`src/rtl/seg_pkg.sv`:
```
// rtl/seg_pkg.sv - shared segment constants and scan FSM state type
//
// Purpose: active-low 7-segment patterns ({g,f,e,d,c,b,a}) for digits 0-9,
//          the blank pattern, and the scan-decoder FSM state enumeration.
// Ports:   none (package).
package seg_pkg;

  localparam logic [6:0] SEG_0     = 7'b1000000;
  localparam logic [6:0] SEG_1     = 7'b1111001;
  localparam logic [6:0] SEG_2     = 7'b0100100;
  localparam logic [6:0] SEG_3     = 7'b0110000;
  localparam logic [6:0] SEG_4     = 7'b0011001;
  localparam logic [6:0] SEG_5     = 7'b0010010;
  localparam logic [6:0] SEG_6     = 7'b0000010;
  localparam logic [6:0] SEG_7     = 7'b1111000;
  localparam logic [6:0] SEG_8     = 7'b0000000;
  localparam logic [6:0] SEG_9     = 7'b0010000;
  localparam logic [6:0] SEG_BLANK = 7'h7F;

  typedef enum logic [1:0] {
    S_IDLE   = 2'd0,
    S_SETTLE = 2'd1,
    S_HELD   = 2'd2
  } scan_state_t;

endpackage

```
`src/rtl/seg7_to_bcd.sv`:
```
// rtl/seg7_to_bcd.sv - combinational active-low 7-segment pattern to BCD decoder
//
// Purpose: maps one active-low segment pattern to its BCD digit. Patterns
//          that are not one of the ten digits (blank included) give 4'hF
//          with o_valid low.
// Ports:   i_seg    [6:0] segment pattern {g,f,e,d,c,b,a}, active-low
//          o_valid        1 when i_seg is a legal digit 0-9
//          o_nibble [3:0] decoded digit, 4'hF when invalid
module seg7_to_bcd
  import seg_pkg::*;
(
  input  logic [6:0] i_seg,
  output logic       o_valid,
  output logic [3:0] o_nibble
);

  always_comb begin
    o_valid  = 1'b1;
    o_nibble = 4'hF;
    case (i_seg)
      SEG_0:   o_nibble = 4'd0;
      SEG_1:   o_nibble = 4'd1;
      SEG_2:   o_nibble = 4'd2;
      SEG_3:   o_nibble = 4'd3;
      SEG_4:   o_nibble = 4'd4;
      SEG_5:   o_nibble = 4'd5;
      SEG_6:   o_nibble = 4'd6;
      SEG_7:   o_nibble = 4'd7;
      SEG_8:   o_nibble = 4'd8;
      SEG_9:   o_nibble = 4'd9;
      default: begin
        o_valid  = 1'b0;
        o_nibble = 4'hF;
      end
    endcase
  end

endmodule

```
`src/rtl/seg_scan_decoder.sv`:
```
// rtl/seg_scan_decoder.sv - reconstructs four BCD digits from multiplexed 7-seg scan lines
//
// Purpose: samples seg/sel, waits for each digit to be stable for STABLE_CNT
//          samples, collects four digits into a frame and publishes it.
// Ports:   sys_clk           system clock
//          sys_rst_p         synchronous active-high reset
//          seg         [6:0] segment lines, active-low {g,f,e,d,c,b,a}
//          sel         [3:0] digit selects, active-low, sel[0] = least significant
//          data       [15:0] last complete frame {d3,d2,d1,d0}
//          frame_valid       one-cycle pulse when data updates
//          changed           pulse with frame_valid when data differs from previous frame
//          pat_err           pulse with frame_valid when any digit of the frame was invalid
//          sel_err           sticky, set when more than one sel line is low
//          stale             high while no digit has been accepted for TIMEOUT cycles
module seg_scan_decoder
  import seg_pkg::*;
#(
  parameter int STABLE_CNT = 16,
  parameter int TIMEOUT    = 1_000_000
) (
  input  logic        sys_clk,
  input  logic        sys_rst_p,
  input  logic [6:0]  seg,
  input  logic [3:0]  sel,
  output logic [15:0] data,
  output logic        frame_valid,
  output logic        changed,
  output logic        pat_err,
  output logic        sel_err,
  output logic        stale
);

  localparam int CNT_W = $clog2(STABLE_CNT + 1);
  localparam int TO_W  = $clog2(TIMEOUT + 1);

  localparam logic [CNT_W-1:0] CNT_ONE  = CNT_W'(1);
  localparam logic [CNT_W-1:0] CNT_LAST = CNT_W'(STABLE_CNT - 1);
  localparam logic [TO_W-1:0]  TO_MAX   = TO_W'(TIMEOUT);
  localparam logic [TO_W-1:0]  TO_LAST  = TO_W'(TIMEOUT - 1);

  // Input sample registers and the previous sample for stability compare
  logic [6:0]        r_seg_q;
  logic [3:0]        r_sel_q;
  logic [10:0]       r_prev;

  scan_state_t       r_state;
  logic [CNT_W-1:0]  r_cnt;
  logic [TO_W-1:0]   r_to_cnt;

  logic [15:0]       r_shadow;
  logic [3:0]        r_mask;
  logic [3:0]        r_inv;

  logic [15:0]       r_data;
  logic              r_frame_valid;
  logic              r_changed;
  logic              r_pat_err;
  logic              r_sel_err;
  logic              r_stale;

  logic [3:0]        w_low;
  logic              w_multi;
  logic              w_onehot;
  logic              w_same;
  logic [1:0]        w_idx;
  logic              w_accept;
  logic              w_valid;
  logic [3:0]        w_nibble;

  seg7_to_bcd u_dec (
    .i_seg    (r_seg_q),
    .o_valid  (w_valid),
    .o_nibble (w_nibble)
  );

  // sel is active-low; x & (x-1) clears the lowest set bit, so a nonzero
  // remainder means two or more selects are asserted.
  assign w_low    = ~r_sel_q;
  assign w_multi  = (w_low & (w_low - 4'd1)) != 4'd0;
  assign w_onehot = (w_low != 4'd0) && !w_multi;
  assign w_same   = ({r_sel_q, r_seg_q} == r_prev);

  always_comb begin
    w_idx = 2'd0;
    case (w_low)
      4'b0010: w_idx = 2'd1;
      4'b0100: w_idx = 2'd2;
      4'b1000: w_idx = 2'd3;
      default: w_idx = 2'd0;
    endcase
  end

  // The sample that brings the run length to STABLE_CNT accepts the digit
  assign w_accept = w_onehot && (r_state == S_SETTLE) && w_same && (r_cnt == CNT_LAST);

  // Input registers, scan FSM and sticky select error
  always_ff @(posedge sys_clk) begin
    if (sys_rst_p) begin
      r_seg_q   <= SEG_BLANK;
      r_sel_q   <= 4'hF;
      r_prev    <= '1;
      r_state   <= S_IDLE;
      r_cnt     <= '0;
      r_sel_err <= 1'b0;
    end else begin
      r_seg_q <= seg;
      r_sel_q <= sel;
      r_prev  <= {r_sel_q, r_seg_q};

      if (w_multi) begin
        r_sel_err <= 1'b1;
      end

      if (!w_onehot) begin
        r_state <= S_IDLE;
        r_cnt   <= '0;
      end else begin
        case (r_state)
          S_IDLE: begin
            // First one-hot sample of a dwell counts as one
            r_state <= S_SETTLE;
            r_cnt   <= CNT_ONE;
          end
          S_SETTLE: begin
            if (!w_same) begin
              r_cnt <= CNT_ONE;
            end else begin
              r_cnt <= r_cnt + CNT_ONE;
              if (w_accept) begin
                r_state <= S_HELD;
              end
            end
          end
          S_HELD: begin
            if (!w_same) begin
              r_state <= S_SETTLE;
              r_cnt   <= CNT_ONE;
            end
          end
          default: begin
            r_state <= S_IDLE;
            r_cnt   <= '0;
          end
        endcase
      end
    end
  end

  // Shadow frame assembly and frame publication
  always_ff @(posedge sys_clk) begin
    if (sys_rst_p) begin
      r_shadow      <= '0;
      r_mask        <= '0;
      r_inv         <= '0;
      r_data        <= '0;
      r_frame_valid <= 1'b0;
      r_changed     <= 1'b0;
      r_pat_err     <= 1'b0;
    end else begin
      if (r_mask == 4'hF) begin
        r_data        <= r_shadow;
        r_frame_valid <= 1'b1;
        r_changed     <= (r_shadow != r_data);
        r_pat_err     <= |r_inv;
        r_mask        <= '0;
        r_inv         <= '0;
      end else begin
        r_frame_valid <= 1'b0;
        r_changed     <= 1'b0;
        r_pat_err     <= 1'b0;
      end

      // Placed after the frame clear so an accept in the same cycle survives
      if (w_accept) begin
        r_shadow[{w_idx, 2'b00} +: 4] <= w_nibble;
        r_mask[w_idx]                 <= 1'b1;
        r_inv[w_idx]                  <= ~w_valid;
      end
    end
  end

  // Timeout counter; stale is registered from the counter's next value so it
  // tracks counter == TIMEOUT exactly.
  always_ff @(posedge sys_clk) begin
    if (sys_rst_p) begin
      r_to_cnt <= '0;
      r_stale  <= 1'b0;
    end else begin
      if (w_accept) begin
        r_to_cnt <= '0;
        r_stale  <= 1'b0;
      end else begin
        if (r_to_cnt != TO_MAX) begin
          r_to_cnt <= r_to_cnt + TO_W'(1);
        end
        r_stale <= (r_to_cnt >= TO_LAST);
      end
    end
  end

  assign data        = r_data;
  assign frame_valid = r_frame_valid;
  assign changed     = r_changed;
  assign pat_err     = r_pat_err;
  assign sel_err     = r_sel_err;
  assign stale       = r_stale;

endmodule
```
`config.mk`:
```
export PLATFORM = asap7
export DESIGN_NAME = seg_scan_decoder
export DESIGN_NICKNAME = d
export VERILOG_FILES = /design/src/rtl/seg_pkg.sv /design/src/rtl/seg7_to_bcd.sv /design/src/rtl/seg_scan_decoder.sv
export SDC_FILE = /design/constraint.sdc
export NUM_CORES = 1
export LEC_CHECK = 0
export ABC_AREA = 1
export BUFFER_PORTS_ARGS = -buffer_cell BUFx2_ASAP7_75t_R
export CORE_MARGIN = 1.5
export CORE_UTILIZATION = 55
export CORNER = TC
export DETAILED_ROUTE_END_ITERATION = 8
export GPL_TIMING_DRIVEN = 1
export PLACE_DENSITY = 0.87
export SYNTH_ARGS = -nofsm -noshare
export SYNTH_HDL_FRONTEND = slang
export SYNTH_SLANG_ARGS = --single-unit
```
`constraint.sdc`:
```
# times in ps, capacitances in fF
create_clock -name sys_clk -period 299 [get_ports sys_clk]
set_input_delay 29.9 -clock sys_clk [delete_from_list [all_inputs] [get_ports sys_clk]]
set_output_delay 29.9 -clock sys_clk [all_outputs]
set_load 1 [all_outputs]
```
`asap7_excerpts/config.mk`:
```
# Excerpt of asap7/config.mk
# The design's config.mk overrides what is set with ?=.
export DONT_USE_CELLS          = *x1p*_ASAP7* *xp*_ASAP7*
export DONT_USE_CELLS          += SDF* ICG*
export IO_PLACER_H             ?= M4
export IO_PLACER_V             ?= M5
export PLACE_DENSITY ?= 0.60
export MIN_ROUTING_LAYER       ?= M2
export MIN_CLK_ROUTING_LAYER   ?= M4
export MAX_ROUTING_LAYER       ?= M7
```
`asap7_excerpts/tech.lef`:
```
# Excerpt of asap7/lef/asap7_tech_1x_201209.lef
LAYER M1
  TYPE ROUTING ;
  DIRECTION VERTICAL ;
  PITCH 0.036 ;
  WIDTH 0.018 ;
END M1
LAYER M2
  TYPE ROUTING ;
  DIRECTION HORIZONTAL ;
  WIDTH 0.018 ;
  PITCH 0.045 0.036 ;
END M2
LAYER M3
  TYPE ROUTING ;
  DIRECTION VERTICAL ;
  PITCH 0.036 ;
  WIDTH 0.018 ;
END M3
LAYER M4
  TYPE ROUTING ;
  DIRECTION HORIZONTAL ;
  PITCH 0.048 ;
  WIDTH 0.024 ;
END M4
LAYER M5
  TYPE ROUTING ;
  DIRECTION VERTICAL ;
  PITCH 0.048 ;
  WIDTH 0.024 ;
END M5
LAYER M6
  TYPE ROUTING ;
  DIRECTION HORIZONTAL ;
  PITCH 0.064 ;
  WIDTH 0.032 ;
END M6
LAYER M7
  TYPE ROUTING ;
  DIRECTION VERTICAL ;
  PITCH 0.064 ;
  WIDTH 0.032 ;
  TYPE ROUTING ;
  DIRECTION VERTICAL ;
END M7
# Excerpt of asap7/lef/asap7sc7p5t_28_R_1x_220121a.lef
SITE asap7sc7p5t
  CLASS CORE ;
  SIZE 0.054 BY 0.270 ;
END asap7sc7p5t
```
`asap7_excerpts/setRC.tcl`:
```
# Excerpt of asap7/setRC.tcl
# kohm/um and fF/um, for estimates until the routed wires are extracted.
set_layer_rc -layer M2 -resistance 4.62311E-02 -capacitance 1.84542E-01
set_layer_rc -layer M3 -resistance 3.63251E-02 -capacitance 1.53955E-01
set_layer_rc -layer M4 -resistance 2.03083E-02 -capacitance 1.89434E-01
set_layer_rc -layer M5 -resistance 1.93005E-02 -capacitance 1.71593E-01
set_layer_rc -layer M6 -resistance 1.18619E-02 -capacitance 1.76146E-01
set_layer_rc -layer M7 -resistance 1.25311E-02 -capacitance 1.47030E-01
set_wire_rc -signal -resistance 3.23151E-02 -capacitance 1.73323E-01
set_wire_rc -clock -resistance 5.13971E-02 -capacitance 1.44549E-01
```
`asap7_excerpts/cells.lib`:
```
/* Excerpt of the cell library that the flow read, with its values unchanged. It holds, for a
   selection of cell families, the type with the most total area after synthesis of run 1. It also
   covers part of the worst setup path after layout of run 1. Delay tables are given for some arcs
   of that path, cut to the rows and columns near its slews and loads. Of an arc's conditions, only
   those that set its delay on the path are kept. Units and nominal conditions, the same in each
   file, are given once. Other cells, attributes and tables are omitted. */
/* asap7/lib/NLDM/asap7sc7p5t_INVBUF_RVT_TT_nldm_220122.lib.gz */
library (asap7sc7p5t_INVBUF_RVT_TT_nldm_211120) {
  delay_model : table_lookup;
  capacitive_load_unit (1,ff);
  leakage_power_unit : "1pW";
  time_unit : "1ps";
  voltage_unit : "1V";
  input_threshold_pct_fall : 50;
  input_threshold_pct_rise : 50;
  nom_temperature : 25;
  nom_voltage : 0.7;
  output_threshold_pct_fall : 50;
  output_threshold_pct_rise : 50;
  slew_lower_threshold_pct_fall : 10;
  slew_lower_threshold_pct_rise : 10;
  slew_upper_threshold_pct_fall : 90;
  slew_upper_threshold_pct_rise : 90;
  operating_conditions (PVT_0P7V_25C) {
    process : 1;
    temperature : 25;
    voltage : 0.7;
  }
  lu_table_template (delay_template_7x7_x1) {
    variable_1 : input_net_transition;
    variable_2 : total_output_net_capacitance;
  }
  cell (BUFx6f_ASAP7_75t_R) {
    area : 0.1458;
    pin (Y) {
      direction : output;
      function : "A";
      timing () {
        related_pin : "A";
        timing_sense : positive_unate;
        timing_type : combinational;
        cell_rise (delay_template_7x7_x1) {
          index_1 ("10, 20, 40");
          index_2 ("5.76, 11.52, 23.04");
          values ( \
            "18.8364, 23.095, 31.0416", \
            "22.1322, 26.3731, 34.3126", \
            "27.1907, 31.4782, 39.4574" \
          );
        }
      }
    }
    pin (A) {
      direction : input;
      capacitance : 1.20287;
    }
  }
}
/* asap7/lib/NLDM/asap7sc7p5t_OA_RVT_TT_nldm_211120.lib.gz */
library (asap7sc7p5t_OA_RVT_TT_nldm_211120) {
  cell (OA21x2_ASAP7_75t_R) {
    area : 0.10206;
    leakage_power () {
      value : 177.822;
    }
    pin (Y) {
      direction : output;
      function : "(A1 * B) + (A2 * B)";
    }
    pin (A1) {
      direction : input;
      capacitance : 0.554684;
    }
    pin (A2) {
      direction : input;
      capacitance : 0.584891;
    }
    pin (B) {
      direction : input;
      capacitance : 0.572654;
    }
  }
}
/* asap7/lib/NLDM/asap7sc7p5t_SEQ_RVT_TT_nldm_220123.lib */
library (asap7sc7p5t_SEQ_RVT_TT_nldm_220123) {
  lu_table_template (delay_template_7x7) {
    variable_1 : input_net_transition;
    variable_2 : total_output_net_capacitance;
  }
  cell (DFFHQNx1_ASAP7_75t_R) {
    area : 0.2916;
    leakage_power () {
      value : 229.737;
    }
    pin (QN) {
      direction : output;
      function : "IQN";
      timing () {
        related_pin : "CLK";
        timing_sense : non_unate;
        timing_type : rising_edge;
        cell_rise (delay_template_7x7) {
          index_1 ("20, 40");
          index_2 ("0.72, 1.44");
          values ( \
            "51.8696, 56.7494", \
            "57.2704, 62.1524" \
          );
        }
      }
    }
    pin (CLK) {
      direction : input;
      capacitance : 0.474736;
    }
    pin (D) {
      direction : input;
      capacitance : 0.558822;
    }
    ff (IQN,IQNN) {
      clocked_on : "CLK";
      next_state : "!D";
    }
  }
}
/* asap7/lib/NLDM/asap7sc7p5t_SIMPLE_RVT_TT_nldm_211120.lib.gz */
library (asap7sc7p5t_SIMPLE_RVT_TT_nldm_211120) {
  lu_table_template (delay_template_7x7_x1) {
    variable_1 : input_net_transition;
    variable_2 : total_output_net_capacitance;
  }
  cell (NAND2x1_ASAP7_75t_R) {
    area : 0.08748;
    leakage_power () {
      value : 91.2355;
    }
    pin (Y) {
      direction : output;
      function : "(!A) + (!B)";
      timing () {
        related_pin : "A";
        timing_sense : negative_unate;
        timing_type : combinational;
        cell_rise (delay_template_7x7_x1) {
          index_1 ("10, 20");
          index_2 ("0.72, 1.44, 2.88");
          values ( \
            "12.0925, 15.154, 20.9162", \
            "15.7507, 18.7545, 24.5881" \
          );
        }
      }
    }
    pin (A) {
      direction : input;
      capacitance : 0.990183;
    }
    pin (B) {
      direction : input;
      capacitance : 0.990331;
    }
  }
  cell (NOR2x1_ASAP7_75t_R) {
    area : 0.08748;
    leakage_power () {
      value : 82.0628;
    }
    pin (Y) {
      direction : output;
      function : "(!A * !B)";
    }
    pin (A) {
      direction : input;
      capacitance : 1.00136;
    }
    pin (B) {
      direction : input;
      capacitance : 1.01718;
    }
  }
  cell (NOR3x1_ASAP7_75t_R) {
    area : 0.16038;
    pin (Y) {
      direction : output;
      function : "(!A * !B * !C)";
      timing () {
        related_pin : "A";
        timing_sense : negative_unate;
        timing_type : combinational;
        cell_fall (delay_template_7x7_x1) {
          index_1 ("20, 40");
          index_2 ("1.44, 2.88");
          values ( \
            "16.1143, 21.1043", \
            "21.0426, 27.5127" \
          );
        }
      }
    }
    pin (A) {
      direction : input;
      capacitance : 1.31584;
    }
    pin (B) {
      direction : input;
      capacitance : 1.27821;
    }
    pin (C) {
      direction : input;
      capacitance : 1.2352;
    }
  }
  cell (XNOR2x2_ASAP7_75t_R) {
    area : 0.16038;
    pin (Y) {
      direction : output;
      function : "(A * B) + (!A * !B)";
      timing () {
        related_pin : "A";
        timing_sense : negative_unate;
        timing_type : combinational;
        when : "!B";
        cell_fall (delay_template_7x7_x1) {
          index_1 ("5, 10");
          index_2 ("1.44, 2.88");
          values ( \
            "33.7579, 37.3899", \
            "35.4331, 39.0641" \
          );
        }
      }
    }
    pin (A) {
      direction : input;
      capacitance : 0.972655;
    }
    pin (B) {
      direction : input;
      capacitance : 0.940348;
    }
  }
}
```
Word level (Yosys, flattened, before mapping)
Cells that the tools add are included.

storage, ports and cells
  bits of input ports = 13
  logic and storage cells = 89
  output and inout bits = 21
  register bits after elaboration = 94

operators by class
  reductions and logical operators = 16
  add/sub/neg operators = 4
  bitwise gates (word level) = 6
  muxes and demuxes = 21
  shift operators = 2
  equal/unequal tests = 22
  magnitude comparators = 3

operators with widths
  kind                    number
  $pmux 4 s10             1
  $mux 4                  6
  $eq 7x5->1 const B      3
  $eq 7x7->1 const B      3
  $add 20x1->20 const B   1
  $ge 20x20->1 const B    1
  $ne 20x20->1 const B    1
  $bwmux 16               1
  $ne 16x16->1            1
  $shift 4x6->16 const A  1
  $shiftx 4x6->16         1
  $pmux 5 s3              1
  $eq 7x6->1 const B      2
  $pmux 2 s3              2
  $eq 11x11->1            1
  $mux 5                  2
  $reduce_or 10->1        1
  $eq 4x4->1 const B      2
  $reduce_bool 4->1       2
  $eq 7x2->1 const B      1
  $logic_not 7->1         1
  $mux 2                  3
  $ne 2x2->1 const B      3
  $neg 4->6               1
  other kinds (22)        32

Logic depth before layout (Yosys ltp)
Gate-level depths: netlist of run 1.

  word-level depth = 12
  depth in mapped cells = 11
  depth with buffers taken out = 10

Hierarchy
A second synthesis of run 1 with hierarchy kept.

second synthesis, totals
  cells, all modules = 577
  area total of the unflattened synthesis = 77.012 sq um

modules (own cells, without submodules)
  module            cells an instance  sequential area each (sq um)  instances  area each (sq um)
  seg_scan_decoder  526                27.410                        1          71.646
  seg7_to_bcd       51                 0.000                         1          5.365

Least setup slack after synthesis of run 1
No wires, ideal clock.

  kind = register to register
  start point = register r_sel_q[2]
  end point = register r_to_cnt[6]
  slack = -14.3 ps
  library setup time = 20.1 ps
  data required time = 278.9 ps
  period minus slack after synthesis = 313.3 ps
  buffers on the path = 1
  cell stages (with the launch flop) = 9
  arrival time = 293.3 ps
  path through = DFFHQNx1 -> NOR2x2 -> AOI21x1 -> AOI211x1 -> NAND2x2 -> NOR2x2 -> NOR2x2 -> BUFx6f -> AND3x4

on the way
  cells in the longest elaborated chain, start to end = 10
  elaborated cells on any way between the ends = 12
  those cells by class = add/sub (1); eq/ne (1); bitwise (2); reduce/logical (8)

RTL lines
  item                                line                     RTL
  start, declared                     seg_scan_decoder.sv:43   logic [3:0] r_sel_q;
  start signal, assigned              seg_scan_decoder.sv:107  r_sel_q <= sel;
  $not 4->4                           seg_scan_decoder.sv:78   assign w_low = ~r_sel_q;
  $sub 4x1->4                         seg_scan_decoder.sv:79   assign w_multi = (w_low & (w_low - 4'd1)) != 4'd0;
  $and 4x4->4                         seg_scan_decoder.sv:79
  $reduce_bool 4->1                   seg_scan_decoder.sv:79
  $logic_not 1->1                     seg_scan_decoder.sv:80   assign w_onehot = (w_low != 4'd0) && !w_multi;
  $logic_and 1x1->1                   seg_scan_decoder.sv:80
  $logic_and 1x1->1                   seg_scan_decoder.sv:94   assign w_accept = w_onehot && (r_state == S_SETTLE) && w_same && (r_cnt == CNT_LAST);
  $logic_and 1x1->1 * (2 in a row)    seg_scan_decoder.sv:94
  $reduce_or 2->1 (no source line) *  -
  end signal, assigned                seg_scan_decoder.sv:194  r_to_cnt <= r_to_cnt + TO_W'(1);
  end, declared                       seg_scan_decoder.sv:48   logic [TO_W-1:0] r_to_cnt;

Every way passes the cells marked *; elsewhere a longest branch is shown, timed or not.
A chain may end at the register's enable or synchronous reset.

Worst setup path in the final report of run 1
  start point = register r_seg_q[0]
  end point = register r_shadow[8]

on the way
  cells in the longest elaborated chain, start to end = 4
  elaborated cells on any way between the ends = 16
  those cells by class = eq/ne (10); shift (1); mux (2); reduce/logical (3)

RTL lines
  item                                      line                     RTL
  start, declared                           seg_scan_decoder.sv:42   logic [6:0] r_seg_q;
  start signal, assigned                    seg_scan_decoder.sv:106  r_seg_q <= seg;
  $eq 7x5->1, or another cell as far along  seg7_to_bcd.sv:20        case (i_seg)
  $pmux 4 s10                               seg7_to_bcd.sv:20
  $shiftx 4x6->16                           seg_scan_decoder.sv:175  r_shadow[{w_idx, 2'b00} +: 4] <= w_nibble;
  $bwmux 16                                 seg_scan_decoder.sv:175
  end signal, assigned by index             seg_scan_decoder.sv:175
  end, declared                             seg_scan_decoder.sv:50   logic [15:0] r_shadow;

Parallel ways exist; a longest one is shown, timed or not.

Use of the excerpt's cells after synthesis of run 1
cells by type
  library cell                   number  area of all instances (sq um)
  DFFHQNx1                       94      27.410
  NAND2x1                        67      5.861
  NOR2x1                         58      5.074
  OA21x2                         45      4.593
  XNOR2x2                        19      3.047
  NOR3x1                         12      1.925
  BUFx6f                         2       0.292
  types not in the excerpt (22)  261     24.261
  total                          558     72.463

Cell delays on the worst setup path of the routed design of run 1
Extracted parasitics: loads include the wires, and delays are computed at the effective capacitance, not at the whole load.

launch
  kind = register to register
  launch clock arrival = 63.4 ps

arcs
  library cell  timing arc  edges       input wire delay (ps)  input transition (ps)  fanout  output load (fF)  cell delay (ps)  arrival at the output (ps)
  DFFHQNx1      CLK->QN     rise->rise  0.0                    24.4                   2       1.44              57.9             121.3
  BUFx3         A->Y        rise->rise  0.1                    24.6                   1       1.05              20.9             142.3
  XNOR2x2       A->Y        rise->fall  0.1                    8.0                    1       0.98              33.6             176.0
  NAND2x1       A->Y        fall->rise  0.0                    10.2                   1       1.43              15.1             191.2
  NOR2x1        A->Y        rise->fall  0.2                    19.3                   2       3.81              23.7             215.1
  NAND3x2       B->Y        fall->rise  0.7                    33.1                   2       3.24              26.1             241.9
  BUFx6f        A->Y        rise->rise  0.2                    30.0                   12      12.91             29.0             271.1
  NOR3x1        A->Y        rise->fall  1.3                    25.3                   2       2.15              19.9             292.3
  BUFx3         A->Y        fall->fall  0.3                    26.5                   4       4.14              27.7             320.3
  OAI21x1       A2->Y       fall->rise  0.6                    15.0                   1       1.29              15.2             336.2
  NOR2x1        B->Y        rise->fall  0.1                    28.9                   1       0.84              13.9             350.2

at the end point
  arrival time = 350.3 ps
  data required time = 358.5 ps
  slack = 8.2 ps

==> impl_metrics.xml, run 1 <==
<?xml version="1.0" encoding="UTF-8"?>
<metrics>
  <group name="clock_tree">
    <metric name="cts_sinks" unit="">94</metric>
    <metric name="clk_transition_reported_paths" unit="ps">24</metric>
    <metric name="cts_root_buffer" unit="">BUFx4_ASAP7_75t_R</metric>
    <metric name="cts-buffers-inserted" unit="">9</metric>
    <metric name="cts_tree" unit="">built</metric>
    <metric name="worst_skew_pair.late_latency" unit="ps">65</metric>
    <metric name="cts_max_level" unit="">3</metric>
    <metric name="number_of_buffers_on_the_longest_clock_path" unit="">2</metric>
  </group>
  <group name="logic_synthesis">
    <metric name="synth-seq-cells" unit="">94</metric>
    <metric name="syn_avg_cell_area" unit="sq um">0.1299</metric>
    <metric name="synth_largest_type_area_fraction" unit="%">37.83</metric>
    <metric name="syn_area" unit="sq um">72.46</metric>
    <metric name="synthesis.nets" unit="">571</metric>
    <metric name="synth_warnings" unit="">1</metric>
    <metric name="synth_top_cells_by_area" unit="">DFFHQNx1_ASAP7_75t_R 38%, NAND2x1_ASAP7_75t_R 8.1%, NOR2x1_ASAP7_75t_R 7.0%, OA21x2_ASAP7_75t_R 6.3%, INVx1_ASAP7_75t_R 5.4%</metric>
    <metric name="synthCells" unit="">558</metric>
    <metric name="synth_top_area_cell" unit="">DFFHQNx1_ASAP7_75t_R</metric>
    <metric name="synth.yosys.seq_area_share" unit="%">37.83</metric>
    <metric name="yosys.cell_types.count" unit="">29</metric>
  </group>
  <group name="timing">
    <metric name="grt_setup_unrepaired" unit="">true</metric>
    <metric name="worst_pin_slew" unit="ps">124.1</metric>
    <metric name="setup_viol" unit="">0</metric>
    <metric name="finalCritPeriodShare" unit="%">97.24</metric>
    <metric name="skew" unit="ps">4.084</metric>
    <metric name="fmax" unit="MHz">3439</metric>
    <metric name="post-route-worst-setup-slack" unit="ps">8.248</metric>
    <metric name="summed_negative_setup_slack_over_all_endpoints" unit="ps">0</metric>
    <metric name="finalWorstPathRequiredPeriod" unit="ps">290.8</metric>
    <metric name="max-slew-margin-rel" unit="%">61.21</metric>
    <metric name="hold_viol_final" unit="">0</metric>
    <metric name="timing.hold.ws" unit="ps">12.77</metric>
    <metric name="timing_max_transition_violations_final" unit="">0</metric>
  </group>
  <group name="worst_setup_path">
    <metric name="worst_path_arrival_time" unit="ps">350</metric>
    <metric name="cpMaxStageDelayCell" unit="">DFFHQNx1_ASAP7_75t_R</metric>
    <metric name="cp-start-kind" unit="">flop</metric>
    <metric name="endpoint_kind" unit="">flop</metric>
    <metric name="crit_end" unit="">r_shadow[8]</metric>
    <metric name="critPathMaxFanout" unit="">12</metric>
    <metric name="crit_cells" unit="">10</metric>
    <metric name="cp.buffers_inverters" unit="">3</metric>
    <metric name="required" unit="ps">359</metric>
    <metric name="worst_reg2reg_path_depth" unit="">10</metric>
    <metric name="reg2reg_from" unit="">r_seg_q[0]</metric>
    <metric name="crit_path_start" unit="">r_seg_q[0]</metric>
    <metric name="crit-reg2reg-capture" unit="">r_shadow[8]</metric>
    <metric name="worst_path_largest_cell_delay" unit="ps">58</metric>
    <metric name="critical_path_class" unit="">flop to flop</metric>
    <metric name="reg2reg_setup_slack" unit="ps">8</metric>
    <metric name="crit_family" unit="">simple AND/OR/NAND/NOR gates</metric>
    <metric name="worstPathCellList" unit="">BUFx3, XNOR2x2, NAND2x1, NOR2x1, NAND3x2, BUFx6f, NOR3x1, BUFx3, OAI21x1, NOR2x1</metric>
  </group>
  <group name="global_routing">
    <metric name="top_usage_layer" unit="">M2</metric>
    <metric name="globalRoutem2Util" unit="%">15.01</metric>
    <metric name="grt_first_pass_wirelength" unit="microns">1928</metric>
    <metric name="groute.layer.m3.usage" unit="%">14.25</metric>
    <metric name="global_route.usage.m4" unit="%">1.784</metric>
    <metric name="grt_pass1_vias" unit="">4387</metric>
    <metric name="gr-total-overflow" unit="">0</metric>
    <metric name="grt_util_all_layers" unit="%">6.858</metric>
    <metric name="grt_start_max_net_pins" unit="">27</metric>
  </group>
  <group name="layout">
    <metric name="flow.area_growth_from_synthesis" unit="%">13.54</metric>
    <metric name="final_common_cell" unit="">DFFHQNx1_ASAP7_75t_R</metric>
    <metric name="final_cell_mix" unit="">91 x DFFHQNx1_ASAP7_75t_R, 88 x INVx1_ASAP7_75t_R, 66 x NAND2x1_ASAP7_75t_R</metric>
    <metric name="drive_gt1_share" unit="%">34.42</metric>
    <metric name="fillers" unit="">610</metric>
    <metric name="diodes_inserted" unit="">0</metric>
    <metric name="final_nets" unit="">654</metric>
    <metric name="regArea" unit="sq um">27.45</metric>
    <metric name="multi_input_area" unit="sq um">39.37</metric>
    <metric name="post-route-util" unit="%">63.38</metric>
  </group>
  <group name="run_status">
    <metric name="status" unit="">complete, no violations</metric>
  </group>
  <group name="hold_path">
    <metric name="min_delay_path_depth" unit="">3</metric>
    <metric name="hold_path.class" unit="">input pin to flop</metric>
  </group>
  <group name="floorplan">
    <metric name="initial_utilization" unit="%">55.82</metric>
    <metric name="die_w" unit="microns">14.48</metric>
    <metric name="core.rowCount" unit="">42</metric>
    <metric name="die-area" unit="sq um">209.6</metric>
    <metric name="chipHeight" unit="microns">14.48</metric>
    <metric name="core_region_area" unit="sq um">129.8</metric>
    <metric name="io_pins" unit="">34</metric>
  </group>
  <group name="placement">
    <metric name="place.gp.congestion" unit="">0.5191</metric>
    <metric name="post-dp-hpwl" unit="microns">886.7</metric>
    <metric name="pre_cts_ws" unit="ps">0.3005</metric>
    <metric name="portBuffers" unit="">33</metric>
  </group>
  <group name="drt">
    <metric name="route.detailed.vias_per_inst" unit="">6.162</metric>
    <metric name="vias" unit="">4492</metric>
    <metric name="ant_nets" unit="">0</metric>
    <metric name="first_iter_violations" unit="">65</metric>
    <metric name="detail_route.wirelength" unit="microns">1136</metric>
    <metric name="wl_per_cell" unit="microns">1.558</metric>
    <metric name="first_pass_iters" unit="">2</metric>
    <metric name="drcViolationCount" unit="">0</metric>
  </group>
  <group name="power_and_ir_drop">
    <metric name="ir_drop" unit="mV">2.464</metric>
    <metric name="pwr_density_cell" unit="nW/um^2">7888</metric>
    <metric name="total_leakage_power" unit="nW">77.81</metric>
  </group>
  <group name="job">
    <metric name="cap_viol_max_count" unit="">0</metric>
  </group>
</metrics>
==> registers in the layout, indices dropped and copies added (netlist names), 2 cells and up <==
signal    count
r_seg_q       7
r_state       2
r_prev       11
r_to_cnt     20
r_mask        4
r_sel_q       4
data         16
r_inv         4
r_cnt         5
r_shadow     16
==> final cells by class <==
cell class	instances	share of cell area (%)
multi-input cells	353	47.85
flip-flops and latches	94	33.37
repair buffers	92	9.002
inverters	91	4.891
well taps	84	2.977
clock buffers	15	1.914
==> worst min path at each step <==
stage                          from    endpoint  slack, ps
after floorplan              sel[2]  r_sel_q[2]         35
after CTS                    seg[6]  r_seg_q[6]       0.04
after global placement       sel[2]  r_sel_q[2]         52
final                     sys_rst_p     sel_err         13
after global routing      sys_rst_p     sel_err         13
after detailed placement     sel[2]  r_sel_q[2]         52
==> power by group <==
part	total (mW)	internal [mW]	switching, mW
combinational	0.0639	0.0281	0.0358
clock	0.204	0.0902	0.113
sequential	0.381	0.375	0.00664
==> repair_timing <==
action | 4_1_cts | 5_1_grt
endpoints found under the hold margin | 12 | 7
hold buffers | 16 | 7
setup buffers | 0 | 8
endpoints found under the setup margin | 0 | 29
gates resized for setup | 0 | 4
==> per-layer routing <==
metal / vias to the layer above / wire, microns
M3: 125 / 575
M5: 0 / 27
M1: 1906 / -
M2: 2438 / 469
M7: - / 0
M4: 23 / 62
M6: 0 / 0
==> synth_stat cells <==
| cell | n |
|---|---|
| AND3x1_ASAP7_75t_R | 17 |
| DFFHQNx1_ASAP7_75t_R | 94 |
| XNOR2x2_ASAP7_75t_R | 19 |
| AOI211x1_ASAP7_75t_R | 3 |
| XOR2x2_ASAP7_75t_R | 9 |
| INVx2_ASAP7_75t_R | 1 |
| INVx1_ASAP7_75t_R | 90 |
| NOR2x2_ASAP7_75t_R | 4 |
| BUFx2_ASAP7_75t_R | 12 |
| AND4x1_ASAP7_75t_R | 6 |
| BUFx4f_ASAP7_75t_R | 2 |
| OR2x2_ASAP7_75t_R | 11 |
| NOR2x1_ASAP7_75t_R | 58 |
| AO21x1_ASAP7_75t_R | 2 |
| AND3x4_ASAP7_75t_R | 9 |
| OAI21x1_ASAP7_75t_R | 26 |
| AOI21x1_ASAP7_75t_R | 26 |
| AND5x1_ASAP7_75t_R | 1 |
| BUFx3_ASAP7_75t_R | 4 |
| NAND2x2_ASAP7_75t_R | 3 |
| OR3x1_ASAP7_75t_R | 10 |
| NAND2x1_ASAP7_75t_R | 67 |
| NAND3x1_ASAP7_75t_R | 13 |
| XNOR2x1_ASAP7_75t_R | 4 |
| AND2x2_ASAP7_75t_R | 7 |
| NOR3x1_ASAP7_75t_R | 12 |
| NAND3x2_ASAP7_75t_R | 1 |
| OA21x2_ASAP7_75t_R | 45 |
| BUFx6f_ASAP7_75t_R | 2 |
==> stage by stage <==
step                power (mW)  std cells  area [sq um]
global route            0.6652        729         82.27
global placement        0.4524        683         78.22
finish                  0.6490        729         82.27
floorplan               0.4436        558         72.48
CTS                     0.6476        714         80.96
detailed placement      0.4535        683         78.22
==> cell families (layout without fill, tap and decap cells) <==
logic type / count (synthesis) / in the layout / synth area share [%]
simple gates: 219 / 219 / 31.41
buf+inv: 111 / 198 / 7.928
compound gates: 102 / 102 / 15.67
flops: 94 / 94 / 37.83
xor+xnor: 32 / 32 / 7.163
==> worst min-delay path, stage by stage <==
cell and delay [ps]:
BUFx2_ASAP7_75t_R 13, BUFx2_ASAP7_75t_R 33, AOI21x1_ASAP7_75t_R 14
No activity file was read; power rests on OpenSTA's default activity.
==> run 2, diff against run 1 <==
RECOVER_POWER = 25   (was not set)
SETUP_SLACK_MARGIN = 15.0   (was not set)
==> run 2 against run 1 <==
Final cell count increased by 1.5%. Clock skew grew 0.53 ps. Via count increased by 3.2%. Register-to-register slack improved by 3 ps. Critical endpoint is now r_shadow[0]. Largest cell class unchanged. Largest power group unchanged. Highest routed layer unchanged.
==> impl_metrics.xml, run 2 (synthesis gave the netlist of run 1 again) <==
<?xml version="1.0" encoding="UTF-8"?>
<metrics>
  <group name="run_status">
    <metric name="status" unit="">complete, no violations</metric>
  </group>
  <group name="worst_setup_path">
    <metric name="worst_reg2reg_path_depth" unit="">10</metric>
    <metric name="cp-start-kind" unit="">flop</metric>
    <metric name="worstPathCellList" unit="">BUFx3, BUFx3, NOR3x1, NAND2x1, NAND2x1, NOR2x1, NAND2x1, OAI21x1, NOR2x1, NOR2x1</metric>
    <metric name="crit_path_start" unit="">r_seg_q[2]</metric>
    <metric name="reg2reg_from" unit="">r_seg_q[2]</metric>
    <metric name="worst_path_arrival_time" unit="ps">340</metric>
    <metric name="reg2reg_setup_slack" unit="ps">11</metric>
    <metric name="crit_end" unit="">r_shadow[0]</metric>
    <metric name="critPathMaxFanout" unit="">4</metric>
    <metric name="cpMaxStageDelayCell" unit="">DFFHQNx2_ASAP7_75t_R</metric>
    <metric name="worst_path_largest_cell_delay" unit="ps">78</metric>
    <metric name="critical_path_class" unit="">flop to flop</metric>
    <metric name="crit-reg2reg-capture" unit="">r_shadow[0]</metric>
    <metric name="cp.buffers_inverters" unit="">2</metric>
    <metric name="endpoint_kind" unit="">flop</metric>
    <metric name="required" unit="ps">351</metric>
    <metric name="crit_family" unit="">simple AND/OR/NAND/NOR gates</metric>
    <metric name="crit_cells" unit="">10</metric>
  </group>
  <group name="floorplan">
    <metric name="die-area" unit="sq um">209.6</metric>
    <metric name="chipHeight" unit="microns">14.48</metric>
    <metric name="io_pins" unit="">34</metric>
    <metric name="core_region_area" unit="sq um">129.8</metric>
    <metric name="initial_utilization" unit="%">55.82</metric>
    <metric name="die_w" unit="microns">14.48</metric>
    <metric name="core.rowCount" unit="">42</metric>
  </group>
  <group name="power_and_ir_drop">
    <metric name="netSwitchingPower" unit="mW">0.1656</metric>
    <metric name="clock_power_share" unit="%">32.5</metric>
    <metric name="pwr_density_cell" unit="nW/um^2">7898</metric>
    <metric name="pwr-share-seq" unit="%">57.0</metric>
    <metric name="total_leakage_power" unit="nW">81.60</metric>
    <metric name="ir_drop" unit="mV">3.020</metric>
    <metric name="intPower" unit="mW">0.5027</metric>
    <metric name="power_switching_share" unit="%">24.77</metric>
    <metric name="share_comb_of_total_power" unit="%">10.4</metric>
  </group>
  <group name="placement">
    <metric name="post-dp-hpwl" unit="microns">866.5</metric>
    <metric name="placed_area" unit="sq um">78.37</metric>
    <metric name="dp_cells" unit="">684</metric>
    <metric name="place.gp.congestion" unit="">0.5153</metric>
    <metric name="portBuffers" unit="">33</metric>
  </group>
  <group name="layout">
    <metric name="layout.cells.non_filler" unit="">740</metric>
    <metric name="flow.area_growth_from_synthesis" unit="%">16.78</metric>
    <metric name="final_nets" unit="">664</metric>
    <metric name="diodes_inserted" unit="">0</metric>
    <metric name="largest_register_ff_count" unit="">20</metric>
    <metric name="final_common_cell" unit="">DFFHQNx1_ASAP7_75t_R</metric>
    <metric name="final_cell_mix" unit="">91 x DFFHQNx1_ASAP7_75t_R, 82 x INVx1_ASAP7_75t_R, 63 x NAND2x1_ASAP7_75t_R</metric>
    <metric name="post-route-util" unit="%">65.18</metric>
    <metric name="drive_gt1_share" unit="%">37.96</metric>
    <metric name="top_reg_by_flops" unit="">r_to_cnt</metric>
    <metric name="layout.cell_area.non_filler" unit="sq um">84.62</metric>
  </group>
  <group name="drt">
    <metric name="first_pass_iters" unit="">3</metric>
    <metric name="dr.max_layer_used" unit="">M5</metric>
    <metric name="route.detailed.vias_per_inst" unit="">6.262</metric>
    <metric name="vias" unit="">4634</metric>
    <metric name="wl_per_cell" unit="microns">1.588</metric>
    <metric name="detail_route.wirelength.m2" unit="microns">468</metric>
    <metric name="routed-wl-m3" unit="microns">604</metric>
    <metric name="detail_route.wirelength" unit="microns">1175</metric>
    <metric name="drcViolationCount" unit="">0</metric>
    <metric name="first_iter_violations" unit="">74</metric>
    <metric name="ant_nets" unit="">0</metric>
    <metric name="wl_m4" unit="microns">80</metric>
  </group>
  <group name="clock_tree">
    <metric name="cts_root_buffer" unit="">BUFx4_ASAP7_75t_R</metric>
    <metric name="cts-buffers-inserted" unit="">9</metric>
    <metric name="cts_sinks" unit="">94</metric>
    <metric name="number_of_buffers_on_the_longest_clock_path" unit="">2</metric>
    <metric name="clk_transition_reported_paths" unit="ps">26</metric>
    <metric name="worst_skew_pair.late_latency" unit="ps">65</metric>
    <metric name="cts_max_level" unit="">3</metric>
    <metric name="cts_tree" unit="">built</metric>
  </group>
  <group name="timing">
    <metric name="skew" unit="ps">4.616</metric>
    <metric name="timing_max_transition_violations_final" unit="">0</metric>
    <metric name="hold_viol_final" unit="">0</metric>
    <metric name="max-slew-margin-rel" unit="%">47.74</metric>
    <metric name="fmax" unit="MHz">3471</metric>
    <metric name="finalCritPeriodShare" unit="%">96.35</metric>
    <metric name="grt_setup_unrepaired" unit="">true</metric>
    <metric name="finalWorstPathRequiredPeriod" unit="ps">288.1</metric>
    <metric name="setup_viol" unit="">0</metric>
    <metric name="worst_pin_slew" unit="ps">167.2</metric>
  </group>
  <group name="hold_path">
    <metric name="hold_path.class" unit="">input pin to flop</metric>
  </group>
  <group name="job">
    <metric name="cap_viol_max_count" unit="">0</metric>
  </group>
  <group name="global_routing">
    <metric name="grt_start_max_net_pins" unit="">29</metric>
    <metric name="grt_first_pass_wirelength" unit="microns">1936</metric>
    <metric name="grt_util_all_layers" unit="%">6.924</metric>
    <metric name="gr-total-overflow" unit="">0</metric>
    <metric name="grt_pass1_vias" unit="">4413</metric>
  </group>
</metrics>
[run 2: cell types whose count changed in the layout (fill, tap and decap cells not counted), sizes merged]
| cell | change |
|---|---|
| INV | +2 |
| NOR2 | +1 |
| BUF | +8 |
[run 2: per-layer routing]
metal | up-vias | GRT usage, %
M6 | 0 | 0
M3 | 195 | 14.38
M4 | 24 | 1.915
M7 | - | 0
M1 | 1924 | -
M5 | 0 | 2.007
M2 | 2491 | 15.25
[run 2: power by group through the flow]
| stage | clock [mW] | combinational, mW | sequential (mW) |
|---|---|---|---|
| after floorplan | 0 | 0.0479 | 0.396 |
| after global placement | 0 | 0.0564 | 0.397 |
| after detailed placement | 0 | 0.0572 | 0.397 |
| after CTS | 0.220 | 0.0649 | 0.381 |
| after global routing | 0.231 | 0.0730 | 0.381 |
| final | 0.218 | 0.0698 | 0.381 |
[run 2: final cells by class]
class	count	area, sq um
fill	581	45.20
multi-input combinational	354	40.34
sequential	94	27.45
timing repair buffer	101	8.515
inverter	91	4.126
tap	84	2.449
clock buffer	14	1.589
clock inverter	2	0.1458
[run 2: tightest hold or removal path, stage by stage]
cell	delay, ps
BUFx2_ASAP7_75t_R	15
BUFx2_ASAP7_75t_R	17
BUFx2_ASAP7_75t_R	17
OR2x2_ASAP7_75t_R	21
[run 2: stage by stage]
| stage | TNS (ps) | setup slack [ps] | hold slack, ps | power, mW |
|---|---|---|---|---|
| floorplan | -84.23 | -10.09 | 35.40 | 0.4439 |
| global placement | 0 | 5.971 | 51.69 | 0.4531 |
| detailed placement | -2.056 | -2.002 | 51.94 | 0.4542 |
| CTS | 0 | 14.40 | 0.1788 | 0.6654 |
| global route | 0 | 1.643 | 11.62 | 0.6849 |
| finish | 0 | 10.92 | 15.46 | 0.6684 |
[run 2: how the worst min path moves through the flow]
| stage | start | endpoint | slack [ps] | cells past startpoint |
|---|---|---|---|---|
| floorplan | sel[2] | r_sel_q[2] | 35 | 1 |
| global placement | sel[2] | r_sel_q[2] | 52 | 2 |
| detailed placement | sel[2] | r_sel_q[2] | 52 | 2 |
| CTS | seg[3] | r_seg_q[3] | 0.2 | 3 |
| global route | sel[2] | r_sel_q[2] | 12 | 4 |
| finish | sel[2] | r_sel_q[2] | 15 | 4 |
[run 2: repair_timing]
action	in CTS	in global routing
setup buffers	9	7
pin swaps	17	22
gates cloned	0	2
hold buffers	19	3
resized for setup	10	24
hold endpoints to repair	11	3
endpoints found under the setup margin	38	35
==> run 3, diff against run 2 <==
CORE_UTILIZATION = 40   (was 55)
PLACE_DENSITY = 0.68   (was 0.87)
clock period = 290 ps   (was 299 ps; I/O delays follow)
==> run 3 against run 2 <==
Worst hold slack lost 10 ps. Sequential share of layout area shrank 0.91 points. Die area grew 29%. Total power grew 9.8%. Wire length grew 2.9%. Critical endpoint is now r_shadow[4]. Largest power group unchanged. First-iteration DRC count is the same.
==> impl_metrics.xml, run 3 (synthesis gave the netlist of run 1 again) <==
<?xml version="1.0" encoding="UTF-8"?>
<metrics>
  <group name="run_status">
    <metric name="status" unit="">complete, no violations</metric>
  </group>
  <group name="timing">
    <metric name="max-slew-margin-rel" unit="%">61.26</metric>
    <metric name="timing_max_transition_violations_final" unit="">0</metric>
    <metric name="timing.hold.ws" unit="ps">5.087</metric>
    <metric name="hold_viol_final" unit="">0</metric>
    <metric name="grt_setup_unrepaired" unit="">true</metric>
    <metric name="skew" unit="ps">5.038</metric>
    <metric name="fmax" unit="MHz">3566</metric>
    <metric name="finalCritPeriodShare" unit="%">96.71</metric>
    <metric name="worst_pin_slew" unit="ps">124.0</metric>
    <metric name="setup_viol" unit="">0</metric>
    <metric name="finalWorstPathRequiredPeriod" unit="ps">280.5</metric>
    <metric name="post-route-worst-setup-slack" unit="ps">9.543</metric>
  </group>
  <group name="drt">
    <metric name="vias" unit="">4602</metric>
    <metric name="routed-wl-m3" unit="microns">575</metric>
    <metric name="first_pass_iters" unit="">2</metric>
    <metric name="wl_per_cell" unit="microns">1.578</metric>
    <metric name="route.detailed.vias_per_inst" unit="">6.008</metric>
    <metric name="ant_nets" unit="">0</metric>
    <metric name="detail_route.wirelength.m2" unit="microns">528</metric>
    <metric name="drcViolationCount" unit="">0</metric>
    <metric name="wl_m4" unit="microns">90</metric>
    <metric name="detail_route.wirelength" unit="microns">1209</metric>
    <metric name="first_iter_violations" unit="">74</metric>
  </group>
  <group name="power_and_ir_drop">
    <metric name="share_comb_of_total_power" unit="%">10.4</metric>
    <metric name="pwr_density_cell" unit="nW/um^2">8431</metric>
    <metric name="pwr-share-seq" unit="%">53.5</metric>
    <metric name="clock_power_share" unit="%">36.1</metric>
    <metric name="finalPower" unit="mW">0.7336</metric>
    <metric name="power_switching_share" unit="%">23.71</metric>
    <metric name="total_leakage_power" unit="nW">85.10</metric>
    <metric name="intPower" unit="mW">0.5596</metric>
    <metric name="netSwitchingPower" unit="mW">0.1739</metric>
    <metric name="ir_drop" unit="mV">2.947</metric>
  </group>
  <group name="global_routing">
    <metric name="grt_pass1_vias" unit="">4448</metric>
    <metric name="grt_util_all_layers" unit="%">5.741</metric>
    <metric name="grt_first_pass_wirelength" unit="microns">2032</metric>
    <metric name="gr-total-overflow" unit="">0</metric>
    <metric name="grt_start_max_net_pins" unit="">42</metric>
  </group>
  <group name="worst_setup_path">
    <metric name="cp-start-kind" unit="">flop</metric>
    <metric name="crit_end" unit="">r_shadow[4]</metric>
    <metric name="crit_path_start" unit="">r_seg_q[6]</metric>
    <metric name="crit-reg2reg-capture" unit="">r_shadow[4]</metric>
    <metric name="reg2reg_setup_slack" unit="ps">10</metric>
    <metric name="worst_path_arrival_time" unit="ps">334</metric>
    <metric name="reg2reg_from" unit="">r_seg_q[6]</metric>
    <metric name="critical_path_class" unit="">flop to flop</metric>
    <metric name="required" unit="ps">344</metric>
    <metric name="endpoint_kind" unit="">flop</metric>
    <metric name="critPathMaxFanout" unit="">7</metric>
    <metric name="worst_reg2reg_path_depth" unit="">10</metric>
  </group>
  <group name="clock_tree">
    <metric name="number_of_buffers_on_the_longest_clock_path" unit="">2</metric>
    <metric name="cts_max_level" unit="">3</metric>
    <metric name="clk_transition_reported_paths" unit="ps">26</metric>
    <metric name="cts-buffers-inserted" unit="">9</metric>
    <metric name="worst_skew_pair.late_latency" unit="ps">66</metric>
    <metric name="cts_tree" unit="">built</metric>
    <metric name="cts_root_buffer" unit="">BUFx4_ASAP7_75t_R</metric>
    <metric name="cts_sinks" unit="">94</metric>
  </group>
  <group name="layout">
    <metric name="largest_register_ff_count" unit="">20</metric>
    <metric name="final_nets" unit="">677</metric>
    <metric name="flow.area_growth_from_synthesis" unit="%">20.08</metric>
    <metric name="multi_input_area" unit="sq um">40.68</metric>
    <metric name="final_cell_mix" unit="">92 x DFFHQNx1_ASAP7_75t_R, 84 x INVx1_ASAP7_75t_R, 62 x NAND2x1_ASAP7_75t_R, 62 x BUFx2_ASAP7_75t_R, 53 x NOR2x1_ASAP7_75t_R</metric>
    <metric name="top_reg_by_flops" unit="">r_to_cnt</metric>
    <metric name="fillers" unit="">853</metric>
    <metric name="diodes_inserted" unit="">0</metric>
    <metric name="regArea" unit="sq um">27.44</metric>
    <metric name="drive_gt1_share" unit="%">39.22</metric>
    <metric name="final_common_cell" unit="">DFFHQNx1_ASAP7_75t_R</metric>
  </group>
  <group name="placement">
    <metric name="place.gp.congestion" unit="">0.5285</metric>
    <metric name="post-dp-hpwl" unit="microns">908.9</metric>
    <metric name="pre_cts_ws" unit="ps">0.7749</metric>
    <metric name="portBuffers" unit="">33</metric>
  </group>
  <group name="job">
    <metric name="cap_viol_max_count" unit="">0</metric>
  </group>
  <group name="floorplan">
    <metric name="io_pins" unit="">34</metric>
    <metric name="chipHeight" unit="microns">16.46</metric>
    <metric name="core.rowCount" unit="">49</metric>
    <metric name="die-area" unit="sq um">270.9</metric>
    <metric name="initial_utilization" unit="%">40.73</metric>
    <metric name="die_w" unit="microns">16.46</metric>
    <metric name="core_region_area" unit="sq um">177.9</metric>
  </group>
  <group name="hold_path">
    <metric name="hold_path.class" unit="">input pin to flop</metric>
  </group>
</metrics>
## run 3: area by class of cell
type / count / share of cell area, %
clock buffers: 14 / 2.363
clock inverters: 1 / 0.08378
inverters: 91 / 4.692
multi-input cells: 354 / 46.75
flip-flops and latches: 94 / 31.53
well taps: 98 / 3.284
repair buffers: 114 / 11.29
## run 3: critical path: stages (launching register included)
cell and delay (ps):
DFFHQNx1_ASAP7_75t_R 62, BUFx3_ASAP7_75t_R 32, INVx1_ASAP7_75t_R 21, NOR3x1_ASAP7_75t_R 17
NAND2x1_ASAP7_75t_R 21, NAND2x1_ASAP7_75t_R 12, NOR2x1_ASAP7_75t_R 20, NAND2x2_ASAP7_75t_R 17
OAI21x1_ASAP7_75t_R 29, NOR2x1_ASAP7_75t_R 22, NOR2x1_ASAP7_75t_R 13
## run 3: stage by stage
step           util (%)  cell area [sq um]  TNS, ps  std cells
6_report          48.91              87.01        0        766
5_1_grt           48.91              87.01   -12.48        766
4_1_cts           48.32              85.96        0        763
3_5_place_dp      45.09              80.20        0        711
3_3_place_gp      45.09              80.20        0        711
2_1_floorplan         -              72.59   -181.8        558
## run 3: power by group through the flow
stage / Combinational, mW / Sequential, mW / Clock, mW
after floorplan: 0.0494 / 0.408 / 0
after global placement: 0.0625 / 0.409 / 0
after detailed placement: 0.0629 / 0.409 / 0
after CTS: 0.0725 / 0.393 / 0.268
after global routing: 0.0795 / 0.393 / 0.280
final: 0.0760 / 0.393 / 0.265
## run 3: how the worst min path moves through the flow
stage                    from          to  depth (start not counted)
floorplan              sel[2]  r_sel_q[2]                          1
global placement       sel[2]  r_sel_q[2]                          2
detailed placement     sel[2]  r_sel_q[2]                          2
CTS                 sys_rst_p     sel_err                          3
global route        sys_rst_p     sel_err                          3
finish              sys_rst_p     sel_err                          3
## run 3: routing by layer
metal	vias up	track usage, %	share of wire, %
M1	1949	-	-
M3	139	11.20	48
M2	2496	13.71	44
M4	18	1.963	7.4
M5	0	1.031	1.2
M7	-	0	0
M6	0	0	0
## run 3: repair_timing
item / 4_1_cts / 5_1_grt
setup endpoints to repair: 46 / 44
setup buffers: 11 / 3
resized for setup: 13 / 19
hold buffers: 24 / 0
gates cloned: 2 / 0
pin swaps: 24 / 38
hold endpoints to repair: 12 / 0
